[src/rtl/uart_rx_oversampled.sv]
// Oversampled UART receiver: 2-FF synchronised rx, mid-bit sampling, single holding register with
// per-character parity/framing/break status and a sticky overrun flag.
module uart_rx_oversampled #(
  parameter int OVERSAMPLE = 16,
  parameter int CNT_W      = $clog2(OVERSAMPLE)
) (
  input  logic       clk,
  input  logic       rst,
  input  logic       sample_tick,
  input  logic       rx,
  input  logic [1:0] data_bits,
  input  logic       parity_en,
  input  logic       parity_even,
  input  logic       rd_en,
  output logic [7:0] rx_data,
  output logic       data_ready,
  output logic       parity_error,
  output logic       framing_error,
  output logic       break_detect,
  output logic       overrun_error,
  output logic       busy
);

  typedef enum logic [2:0] {IDLE, START, DATA, PARITY, STOP, WAIT_HIGH} state_t;

  localparam logic [CNT_W-1:0] START_PT = CNT_W'(OVERSAMPLE / 2 - 1);
  localparam logic [CNT_W-1:0] BIT_PT   = CNT_W'(OVERSAMPLE - 1);

  state_t           state;
  logic             rx_meta;
  logic             rx_s;
  logic [CNT_W-1:0] tick_cnt;
  logic [2:0]       bit_cnt;
  logic [7:0]       shreg;
  logic [1:0]       cfg_bits;
  logic             cfg_pen;
  logic             cfg_peven;
  logic             par_bit;
  logic [7:0]       char_dat;
  logic             par_err;
  logic             brk;
  logic             start_pt;
  logic             bit_pt;

  // LSB-first shifting leaves an N-bit word in the top of shreg; right-justify it.
  assign char_dat = shreg >> (2'd3 - cfg_bits);
  assign par_err  = cfg_pen && (((^char_dat) ^ par_bit) != !cfg_peven);
  assign brk      = !rx_s && (char_dat == 8'h00) && (!cfg_pen || !par_bit);
  assign start_pt = sample_tick && (tick_cnt == START_PT);
  assign bit_pt   = sample_tick && (tick_cnt == BIT_PT);

  always_ff @(posedge clk) begin
    if (!rst) begin
      state         <= IDLE;
      rx_meta       <= 1'b1;
      rx_s          <= 1'b1;
      tick_cnt      <= '0;
      bit_cnt       <= '0;
      shreg         <= '0;
      cfg_bits      <= '0;
      cfg_pen       <= 1'b0;
      cfg_peven     <= 1'b0;
      par_bit       <= 1'b0;
      rx_data       <= '0;
      data_ready    <= 1'b0;
      parity_error  <= 1'b0;
      framing_error <= 1'b0;
      break_detect  <= 1'b0;
      overrun_error <= 1'b0;
      busy          <= 1'b0;
    end else begin
      rx_meta <= rx;
      rx_s    <= rx_meta;

      // A read empties the holder; a commit on the same clock overrides this below.
      if (rd_en) begin
        data_ready    <= 1'b0;
        parity_error  <= 1'b0;
        framing_error <= 1'b0;
        break_detect  <= 1'b0;
        overrun_error <= 1'b0;
      end

      if (sample_tick) tick_cnt <= tick_cnt + 1'b1;

      case (state)
        IDLE: begin
          if (!rx_s) begin
            state     <= START;
            busy      <= 1'b1;
            tick_cnt  <= '0;
            cfg_bits  <= data_bits;
            cfg_pen   <= parity_en;
            cfg_peven <= parity_even;
          end
        end
        START: begin
          if (start_pt) begin
            tick_cnt <= '0;
            bit_cnt  <= '0;
            if (rx_s) begin
              state <= IDLE;
              busy  <= 1'b0;
            end else begin
              state <= DATA;
            end
          end
        end
        DATA: begin
          if (bit_pt) begin
            tick_cnt <= '0;
            shreg    <= {rx_s, shreg[7:1]};
            bit_cnt  <= bit_cnt + 3'd1;
            if (bit_cnt == {1'b1, cfg_bits}) state <= cfg_pen ? PARITY : STOP;
          end
        end
        PARITY: begin
          if (bit_pt) begin
            tick_cnt <= '0;
            par_bit  <= rx_s;
            state    <= STOP;
          end
        end
        STOP: begin
          if (bit_pt) begin
            tick_cnt <= '0;
            if (!data_ready || rd_en) begin
              rx_data       <= char_dat;
              parity_error  <= par_err;
              framing_error <= !rx_s;
              break_detect  <= brk;
              data_ready    <= 1'b1;
            end else begin
              overrun_error <= 1'b1;
            end
            if (rx_s) begin
              state <= IDLE;
              busy  <= 1'b0;
            end else begin
              state <= WAIT_HIGH;
            end
          end
        end
        WAIT_HIGH: begin
          if (rx_s) begin
            state    <= IDLE;
            busy     <= 1'b0;
            tick_cnt <= '0;
          end
        end
        default: begin
          state <= IDLE;
          busy  <= 1'b0;
        end
      endcase
    end
  end

endmodule

[config.mk]
export PLATFORM = asap7
export DESIGN_NAME = uart_rx_oversampled
export DESIGN_NICKNAME = d
export VERILOG_FILES = /design/src/rtl/uart_rx_oversampled.sv
export SDC_FILE = /design/constraint.sdc
export NUM_CORES = 1
export LEC_CHECK = 0
export CORE_ASPECT_RATIO = 1.4
export CORE_UTILIZATION = 60
export CORNER = BC
export DETAILED_ROUTE_END_ITERATION = 8
export DONT_BUFFER_PORTS = 1
export GPL_TIMING_DRIVEN = 0
export PLACE_DENSITY = 0.78
export SLEW_MARGIN = 25
export SYNTH_ARGS = -nofsm -noshare
export SYNTH_HDL_FRONTEND = slang
export SYNTH_SLANG_ARGS = --single-unit
[constraint.sdc]
# times in ps, capacitances in fF
create_clock -name clk -period 220 [get_ports clk]
set_input_delay 11 -clock clk [delete_from_list [all_inputs] [get_ports clk]]
set_output_delay 11 -clock clk [all_outputs]
set_load 1 [all_outputs]
==> results.sh, run 1 <==
export IMPL_status="completed"
export IMPL_synth_largest_area_cell="DFFHQNx1"
export IMPL_endpoint_kind="flip-flop"
export IMPL_root_buffer="BUFx2"
export IMPL_p_sw_frac=0.344
export IMPL_multi_input_area_sq_um=17.7
export IMPL_hpwl_microns=434
export IMPL_numPortBuffers=0
export IMPL_postRouteAntennaNets=0
export IMPL_core_area_sq_um=51.5
export IMPL_synth_top_cell_area_share=0.352
export IMPL_vdd_ir_drop_worst_mv=3.33
export IMPL_worst_pin_slew_ps=51.0
export IMPL_cellLeakagePower_nw=25.8
export IMPL_grt_pass1_vias=2073
export IMPL_synth_fp_nets=269
export IMPL_path_class="flip-flop to flip-flop"
export IMPL_start_util=0.628
export IMPL_cts_sinks=39
export IMPL_nets=296
export IMPL_synthCells=260
export IMPL_drv_cap=0
export IMPL_rows=31
export IMPL_hold_viol=0
export IMPL_skew_ps=3.93
export IMPL_startpoint_type="flip-flop"
export IMPL_drt_vias_per_instance=6.50
export IMPL_power_density_nw_per_um2=19500
export IMPL_cts_tree="done"
export IMPL_register_area_sq_um=11.4
export IMPL_cts_buffers=5
export IMPL_drc=0
export IMPL_clkSlewWorstSetupHoldPaths_ps=28
export IMPL_fmax_ghz=4.64
export IMPL_fin_worst_hold_slack_ps=2.40
export IMPL_io_pins=23
export IMPL_syn2layout_area_growth_pct=12.0
export IMPL_layout_common_cells="DFFHQNx1, INVx1, OA211x2"
export IMPL_final_util=0.703
export IMPL_period_minus_slack_ps=216
export IMPL_via_count=2275
export IMPL_cp_required_ps=252
export IMPL_synth_seq_cells=39
export IMPL_ys_types=31
export IMPL_period_share=0.980
export IMPL_seq_power_share=0.435
export IMPL_min_delay_start="parity_en"
export IMPL_clk_latency_ps=41
export IMPL_yosys_warnings=1
export IMPL_hold_class="input port to flip-flop"
export IMPL_wl_per_cell_microns=1.62
export IMPL_gp_congestion=0.543
export IMPL_critPathMaxFanout=10
export IMPL_ys_seq_area_frac=0.352
export IMPL_setup_viol=0
export IMPL_reg2reg_depth=8
export IMPL_diodes=0
export IMPL_die_w_microns=8.21
export IMPL_track_usage=0.0827
export IMPL_drive_gt1_frac=0.424
export IMPL_p_clk_frac=0.192
export IMPL_h_tree_depth=2
export IMPL_rsz0062_at_grt="no"
export IMPL_comb_power_share=0.373
export IMPL_holdPathStages=3
export IMPL_syn_area_sq_um=32.4
export IMPL_die_area_sq_um=87.7
export IMPL_total_power_w=0.000706
export IMPL_drt_iter0_drc=53
export IMPL_syn_avg_cell_area_sq_um=0.124
export IMPL_nFillCells=286
export IMPL_p_int_w=0.000463
export IMPL_power_switching_w=0.000243
export IMPL_arrival_ps=248
export IMPL_routed_wl_microns=567
export IMPL_ys_top_cells_by_area="DFFHQNx1, OA211x2, AO21x1"
export IMPL_fp_dieH_microns=10.7
export IMPL_slew_headroom=0.841
export IMPL_tns_ps=0
export IMPL_slew_viol_final=0
export IMPL_hold_path_end="cfg_pen$_SDFFE_PN0P_"
export IMPL_r2r_slack_ps=4
export IMPL_r2r_start="cfg_bits[1]$_SDFFE_PN0P_"
export IMPL_dr_pass1_iters=4
export IMPL_grt_max_degree=13
export IMPL_clk_path_buf_depth=2
export IMPL_r2r_end="parity_error$_SDFF_PN0_"
export IMPL_grt_overflow=0
export IMPL_grt_pass1_wl_microns=923
export IMPL_final_common_cell="DFFHQNx1"
## worst max-delay path: stages (launching register included)
cell and delay, ps:
DFFHQNx2 55, BUFx6f 21, NAND2x1 14, OA21x2 19
AO21x1 17, XOR2x2 27, XNOR2x2 26, XNOR2x1 16
OAI21x1 10
## stage by stage
stage                     setup WS, ps  area (sq um)  cells
after global placement            3.91          34.2    322
after CTS                         3.59          36.1    348
after detailed placement          3.97          34.2    322
final                             4.43          36.2    350
after floorplan                   14.3          32.4    260
after global routing             0.284          36.2    350
## layer usage
metal	up-vias	wire length [microns]	share of wire	global-route usage
M7	-	0	0	0
M6	0	0	0	0
M5	0	16	0.028	0.0243
M4	18	44	0.078	0.0218
M3	90	317	0.56	0.199
M2	1229	188	0.33	0.152
M1	938	-	-	-
## layout make-up
cell class	count	share of cell area
plain buffers	16	0.0455
clock buffers	6	0.0121
flip-flops and latches	39	0.314
well taps	62	0.0499
multi-input cells	168	0.488
clock inverters	2	0.00402
inverters	37	0.0455
repair buffers	20	0.0406
## kinds of logic after synthesis
family | count (synthesis) | synth area share
flops | 39 | 0.352
simple gates | 70 | 0.198
xor+xnor | 14 | 0.0703
buf+inv | 53 | 0.102
compound gates | 84 | 0.278
## state kept, by name, indices dropped and copies added (netlist names), 2 cells and up
register,count
cfg_bits,2
shreg,8
state,3
rx_data,8
bit_cnt,3
tick_cnt,4
## worst max-delay path by stage
stage / from / depth (start not counted) / endpoint / slack, ps
floorplan: cfg_bits[1]$_SDFFE_PN0P_ / 8 / parity_error$_SDFF_PN0_ / 14
global placement: cfg_bits[1]$_SDFFE_PN0P_ / 8 / parity_error$_SDFF_PN0_ / 4
detailed placement: cfg_bits[1]$_SDFFE_PN0P_ / 8 / parity_error$_SDFF_PN0_ / 4
CTS: cfg_bits[1]$_SDFFE_PN0P_ / 8 / parity_error$_SDFF_PN0_ / 4
global route: cfg_bits[1]$_SDFFE_PN0P_ / 8 / parity_error$_SDFF_PN0_ / 0.3
finish: cfg_bits[1]$_SDFFE_PN0P_ / 8 / parity_error$_SDFF_PN0_ / 4
## power groups by stage
stage	sequential, W	clock (W)	combinational [W]
finish	0.000307	0.000136	0.000263
global route	0.000308	0.000143	0.000273
CTS	0.000307	0.000136	0.000260
detailed placement	0.000318	0	0.000249
global placement	0.000317	0	0.000249
floorplan	0.000316	0	0.000230
## synthesized netlist by cell type (all sizes together)
master and instances:
DFFHQN 39, INV 37, OA211 31, AO21 24, NAND2 19, BUF 16
OA21 14, AND3 10, OR3 10, OR2 9, XNOR2 9, NOR2 8
OAI21 8, AND2 6, XOR2 5, AND4 3, AOI21 3, OR5 3
AO32 2, OR4 2, OA222 1, OA22 1
## repair_timing
item,CTS,global route
resized for setup,0,1
endpoints found under the hold margin,22,1
setup buffers,0,1
endpoints found under the setup margin,0,4
hold buffers,18,1
Note: power is estimated with default switching activity, not from simulation.
==> run 2: changes to the inputs <==
--- a/config.mk
+++ b/config.mk
@@ -5,6 +5,7 @@
 export SDC_FILE = /design/constraint.sdc
 export NUM_CORES = 1
 export LEC_CHECK = 0
+export ABC_AREA = 1
 export CORE_ASPECT_RATIO = 1.4
 export CORE_UTILIZATION = 60
 export CORNER = BC
==> constraint.sdc (replaced) <==
# times in ps, capacitances in fF
create_clock -name clk -period 280 [get_ports clk]
set_input_delay 14 -clock clk [delete_from_list [all_inputs] [get_ports clk]]
set_output_delay 14 -clock clk [all_outputs]
set_load 1 [all_outputs]
==> run 2 against run 1 <==
  * Design area up 6.7%
  * First-iteration DRC count decreased by 30%
  * Utilization up 0.49 points
  * Via count decreased by 0.40%
  * Register-to-register slack better by 64 ps
  * Routed wire length is 0.71% higher
  * Final cell count grew 6.3%
  * Non-clock buffer count down 5
  * Hold slack worse by 0.31 ps
  * Count of clock-buffer cells in the layout up 1
  * Sequential power decreased by 20%
  * Maximum frequency increased by 2.0%
==> results.sh, run 2 <==
export IMPL_final_common_cell="INVx1"
export IMPL_period_share=0.755
export IMPL_synth_largest_area_cell="DFFHQNx1"
export IMPL_synth_top_cell_area_share=0.331
export IMPL_path_class="flip-flop to flip-flop"
export IMPL_clkSlewWorstSetupHoldPaths_ps=27
export IMPL_nets=316
export IMPL_hpwl_microns=429
export IMPL_syn_area_sq_um=34.3
export IMPL_fin_worst_hold_slack_ps=2.09
export IMPL_start_util=0.629
export IMPL_rows=32
export IMPL_numPortBuffers=0
export IMPL_endpoint_kind="flip-flop"
export IMPL_status="completed"
export IMPL_vdd_ir_drop_worst_mv=3.41
export IMPL_clk_latency_ps=39
export IMPL_skew_ps=3.45
export IMPL_synth_fp_nets=286
export IMPL_comb_power_share=0.425
export IMPL_routed_wl_microns=571
export IMPL_reg2reg_depth=10
export IMPL_p_clk_frac=0.200
export IMPL_cts_buffers=5
export IMPL_root_buffer="BUFx2"
export IMPL_power_density_nw_per_um2=17000
export IMPL_slew_headroom=0.858
export IMPL_core_area_sq_um=54.6
export IMPL_die_area_sq_um=91.9
export IMPL_yosys_warnings=1
export IMPL_synthCells=277
export IMPL_synth_seq_cells=39
export IMPL_critPathMaxFanout=9
export IMPL_drv_cap=0
export IMPL_grt_pass1_vias=2195
export IMPL_dr_pass1_iters=3
export IMPL_timing_final_ws_setup_ps=68.6
export IMPL_gp_congestion=0.530
export IMPL_postRouteAntennaNets=0
export IMPL_ctsResizeCount=0
export IMPL_startpoint_type="flip-flop"
export IMPL_grt_max_degree=13
export IMPL_h_tree_depth=2
export IMPL_power_switching_w=0.000236
export IMPL_cp_endpoint="parity_error$_SDFF_PN0_"
export IMPL_via_count=2266
export IMPL_pre_cts_ws_ps=69.6
export IMPL_drc=0
export IMPL_drt_vias_per_instance=6.09
export IMPL_die_w_microns=8.39
export IMPL_rsz0062_at_grt="no"
export IMPL_seq_power_share=0.375
export IMPL_drt_iter0_drc=37
export IMPL_r2r_slack_ps=69
export IMPL_cellLeakagePower_nw=26.2
export IMPL_p_int_w=0.000421
export IMPL_syn_avg_cell_area_sq_um=0.124
export IMPL_setup_viol=0
export IMPL_wl_per_cell_microns=1.53
export IMPL_ys_types=35
export IMPL_cp_required_ps=312
export IMPL_diodes=0
export IMPL_arrival_ps=243
export IMPL_slew_viol_final=0
export IMPL_tns_ps=0
export IMPL_critical_path_startpoint="cfg_bits[0]$_SDFFE_PN0P_"
export IMPL_worst_pin_slew_ps=45.3
export IMPL_fmax_ghz=4.73
export IMPL_ys_top_cells_by_area="DFFHQNx1, NAND2x1, OA21x2"
export IMPL_syn2layout_area_growth_pct=12.6
export IMPL_fp_dieH_microns=10.9
export IMPL_cts_sinks=39
export IMPL_p_sw_frac=0.359
export IMPL_layout_common_cells="INVx1, DFFHQNx1, NAND2x1"
export IMPL_hold_class="input port to flip-flop"
export IMPL_ys_flop_type="DFFHQNx1"
export IMPL_clk_path_buf_depth=2
export IMPL_top_regs="rx_data (8), shreg (8), tick_cnt (4)"
export IMPL_r2r_start="cfg_bits[0]$_SDFFE_PN0P_"
export IMPL_period_minus_slack_ps=211
export IMPL_track_usage=0.0826
export IMPL_hold_viol=0
export IMPL_drive_gt1_frac=0.360
export IMPL_r2r_end="parity_error$_SDFF_PN0_"
export IMPL_async_reset_ff_frac=0
export IMPL_io_pins=23
export IMPL_synth_most_common_cell="INVx1"
export IMPL_grt_overflow=0
export IMPL_cts_tree="done"
export IMPL_grt_pass1_wl_microns=965
export IMPL_synth_common_cells="INVx1, DFFHQNx1, NAND2x1"
export IMPL_ys_seq_area_frac=0.331
-- run 2: cell types whose count changed in the layout (fill, tap and decap cells not counted), sizes merged, moves of 4 or more --
cell	previous run	this run
AO21	24	13
OA21	14	31
XNOR2	9	1
BUF	42	38
NOR2	8	18
NAND2	19	42
OR2	9	2
AND3	10	16
OA211	31	10
AOI21	3	17
OR3	10	0
INV	39	48
-- run 2: layout make-up --
cell class                 instances  area, sq um
sequential                        39         11.4
fill                             301         15.9
clock inverter                     1       0.0729
inverter                          47         2.23
buffer                             8         1.05
timing repair buffer              23         1.68
tap                               64         1.87
clock buffer                       7        0.714
multi-input combinational        183         19.7
-- run 2: repair_timing --
action,CTS,global route
setup buffers,0,0
hold buffers,23,0
hold endpoints to repair,21,0
-- run 2: power by group through the flow --
| stage | clock, W | sequential [W] | combinational [W] |
|---|---|---|---|
| after floorplan | 0 | 0.000254 | 0.000250 |
| after global placement | 0 | 0.000255 | 0.000266 |
| after detailed placement | 0 | 0.000255 | 0.000267 |
| after CTS | 0.000133 | 0.000246 | 0.000279 |
| after global routing | 0.000139 | 0.000247 | 0.000290 |
| final | 0.000131 | 0.000247 | 0.000279 |
-- run 2: logic make-up after synthesis --
group | Yosys count | synth area share
compound gates | 82 | 0.260
simple gates | 92 | 0.269
xor+xnor | 9 | 0.0438
flops | 39 | 0.331
buf+inv | 55 | 0.0956
-- run 2: critical path, cell delays in order (launching register included) --
cell,delay [ps]
DFFHQNx1,56
INVx3,22
NAND2x1,15
AOI21x1,12
NOR2x1,17
XOR2x1,22
XOR2x2,28
INVx2,6
OAI21x1,6
NAND2x1,9
AOI21x1,9
-- run 2: metrics by stage --
step | power [W] | util | area, sq um | instances
after global placement | 0.000521 | 0.663 | 36.2 | 341
after detailed placement | 0.000522 | 0.663 | 36.2 | 341
final | 0.000657 | 0.708 | 38.7 | 372
after floorplan | 0.000504 | - | 34.3 | 277
after CTS | 0.000658 | 0.708 | 38.7 | 372
after global routing | 0.000676 | 0.708 | 38.7 | 372
-- run 2: worst min-delay path by stage --
stage | startpoint | endpoint | cells after the start
floorplan | rx | rx_meta$_SDFF_PN1_ | 1
global placement | rx | rx_meta$_SDFF_PN1_ | 1
detailed placement | data_bits[1] | cfg_bits[1]$_SDFFE_PN0P_ | 1
CTS | sample_tick | tick_cnt[2]$_SDFF_PN0_ | 3
global route | sample_tick | tick_cnt[2]$_SDFF_PN0_ | 3
finish | sample_tick | tick_cnt[2]$_SDFF_PN0_ | 3
-- run 2: metal layers --
layer	track usage	up-vias	routed length, microns
M1	-	953	-
M2	0.162	1214	202
M3	0.189	78	319
M4	0.0199	21	28
M5	0.0260	0	20
M6	0	0	0
M7	0	-	0
==> run 3: changes to the inputs <==
--- a/config.mk
+++ b/config.mk
@@ -7,7 +7,7 @@
 export LEC_CHECK = 0
 export ABC_AREA = 1
 export CORE_ASPECT_RATIO = 1.4
-export CORE_UTILIZATION = 60
+export CORE_UTILIZATION = 57
 export CORNER = BC
 export DETAILED_ROUTE_END_ITERATION = 8
 export DONT_BUFFER_PORTS = 1
==> constraint.sdc (replaced) <==
# times in ps, capacitances in fF
create_clock -name clk -period 180 [get_ports clk]
set_input_delay 9 -clock clk [delete_from_list [all_inputs] [get_ports clk]]
set_output_delay 9 -clock clk [all_outputs]
set_load 1 [all_outputs]
==> run 3 against run 2 <==
  * The flow now finishes with violations (negative hold slack, negative setup slack)
  * Non-clock buffer count is 27 higher
  * First-iteration DRC count is 49% lower
  * Die area is 4.1% higher
  * Global-route usage is 0.052 points higher
  * Sequential share of layout area is 2.0 points lower
  * Maximum frequency is 3.9% higher
  * Count of clock-buffer cells in the layout is 1 lower
  * Routed wire length is 12% higher
  * Critical path type unchanged
  * Clock power is 57% higher
  * Power is 66% higher
  * Largest cell class unchanged
==> results.sh, run 3 (synthesis gave the netlist of run 2 again) <==
export IMPL_critPathMaxFanout=5
export IMPL_path_class="flip-flop to flip-flop"
export IMPL_layout_common_cells="BUFx2, INVx1, NAND2x1, DFFHQNx1, OA21x2"
export IMPL_hold_class="input port to flip-flop"
export IMPL_post_dp_cell_area_sq_um=36.5
export IMPL_dp_cells=343
export IMPL_violations="negative hold slack, negative setup slack"
export IMPL_rows=33
export IMPL_drv_cap=0
export IMPL_slew_viol_final=0
export IMPL_endpoint_kind="flip-flop"
export IMPL_register_area_sq_um=11.4
export IMPL_cp_required_ps=213
export IMPL_vdd_ir_drop_worst_mv=5.65
export IMPL_period_minus_slack_ps=203
export IMPL_setup_viol=14
export IMPL_r2r_end="parity_error$_SDFF_PN0_"
export IMPL_rsz0062_at_grt="yes"
export IMPL_h_tree_depth=2
export IMPL_wl_per_cell_microns=1.59
export IMPL_postRouteAntennaNets=0
export IMPL_period_share=1.13
export IMPL_drive_gt1_frac=0.460
export IMPL_fp_dieH_microns=11.2
export IMPL_nets=343
export IMPL_start_util=0.594
export IMPL_worst_pin_slew_ps=44.1
export IMPL_fin_area_sq_um=41.7
export IMPL_cts_buffers=5
export IMPL_diodes=0
export IMPL_drt_iter0_drc=19
export IMPL_root_buffer="BUFx2"
export IMPL_reg2reg_depth=9
export IMPL_hpwl_microns=434
export IMPL_nFillCells=300
export IMPL_power_density_nw_per_um2=26100
export IMPL_startpoint_type="flip-flop"
export IMPL_top_regs="rx_data (8), shreg (8), tick_cnt (4)"
export IMPL_numPortBuffers=0
export IMPL_grt_pass1_vias=2281
export IMPL_min_delay_start="rd_en"
export IMPL_drt_vias_per_instance=6.04
export IMPL_holdPathStages=5
export IMPL_die_w_microns=8.56
export IMPL_routed_wl_microns=638
export IMPL_timing_final_ws_setup_ps=-23.4
export IMPL_cts_sinks=39
export IMPL_gp_congestion=0.530
export IMPL_die_area_sq_um=95.7
export IMPL_skew_ps=4.51
export IMPL_r2r_start="cfg_bits[0]$_SDFFE_PN0P_"
export IMPL_hold_path_end="parity_error$_SDFF_PN0_"
export IMPL_clk_path_buf_depth=2
export IMPL_grt_pass1_wl_mm=1.03
export IMPL_dr_pass1_iters=3
export IMPL_hold_viol=1
export IMPL_clk_latency_ps=42
export IMPL_io_pins=23
export IMPL_r2r_slack_ps=-23
export IMPL_grt_max_degree=14
export IMPL_slew_headroom=0.862
export IMPL_tns_ps=-76.6
export IMPL_cellLeakagePower_nw=29.8
export IMPL_drc=0
export IMPL_fin_worst_hold_slack_ps=-0.0749
export IMPL_syn2layout_area_growth_pct=21.4
export IMPL_multi_input_area_sq_um=20.0
export IMPL_core_area_sq_um=57.7
export IMPL_grt_overflow=0
export IMPL_track_usage=0.0832
export IMPL_final_common_cell="BUFx2"
export IMPL_clkSlewWorstSetupHoldPaths_ps=31
export IMPL_arrival_ps=237
export IMPL_cts_tree="done"
export IMPL_status="complete, but fails checks"
export IMPL_fmax_ghz=4.92
export IMPL_fin_cells=401
export IMPL_via_count=2421
[run 3: worst max path at each step]
stage	from	cells past startpoint	slack (ps)	endpoint
5_1_grt	cfg_bits[0]$_SDFFE_PN0P_	9	-30	parity_error$_SDFF_PN0_
4_1_cts	cfg_bits[0]$_SDFFE_PN0P_	11	-20	parity_error$_SDFF_PN0_
6_report	cfg_bits[0]$_SDFFE_PN0P_	9	-23	parity_error$_SDFF_PN0_
3_3_place_gp	cfg_bits[0]$_SDFFE_PN0P_	10	-27	parity_error$_SDFF_PN0_
3_5_place_dp	cfg_bits[0]$_SDFFE_PN0P_	10	-26	parity_error$_SDFF_PN0_
2_1_floorplan	cfg_bits[0]$_SDFFE_PN0P_	10	-16	parity_error$_SDFF_PN0_
[run 3: repair_timing]
action / in CTS / in global routing
hold endpoints to repair: 23 / 1
pin swaps: 16 / 7
endpoints found under the setup margin: 22 / 21
hold buffers: 28 / 1
cloned: 1 / 0
resized for setup: 5 / 6
setup buffers: 15 / 5
[run 3: per-stage QoR]
stage / utilization / setup WS (ps) / total power, W
6_report: 0.721 / -23.4 / 0.00109
5_1_grt: 0.721 / -29.5 / 0.00112
4_1_cts: 0.710 / -20.3 / 0.00107
3_5_place_dp: 0.633 / -26.3 / 0.000820
3_3_place_gp: 0.633 / -26.5 / 0.000817
2_1_floorplan: - / -16.3 / 0.000790
[run 3: routing by layer]
metal,GRT usage,routed length [microns],part of all wire,vias up
M1,-,-,-,1008
M5,0.0238,22,0.034,0
M6,0,0,0,0
M2,0.156,221,0.35,1292
M3,0.200,359,0.56,97
M7,0,0,0,-
M4,0.0176,34,0.053,24
[run 3: worst max-delay path: stages (launching register included)]
cell	delay (ps)
DFFHQNx2	58
BUFx6f	22
NAND2x2	12
AOI21x1	10
AOI21x1	16
XOR2x2	28
XOR2x1	20
AOI21x1	10
NAND2x1	9
AOI21x1	8
[run 3: final cells by class]
class,count,area share
Multi-Input combinational cell,183,0.480
Sequential cell,39,0.274
Timing Repair Buffer,50,0.0973
Inverter,47,0.0564
Tap cell,66,0.0462
Buffer,8,0.0270
Clock buffer,6,0.0144
Clock inverter,2,0.00420
[run 3: power by group]
part           switching, W  internal [W]
combinational      0.000253      0.000245
sequential        0.0000202      0.000365
clock              0.000122     0.0000836
total              0.000395      0.000694
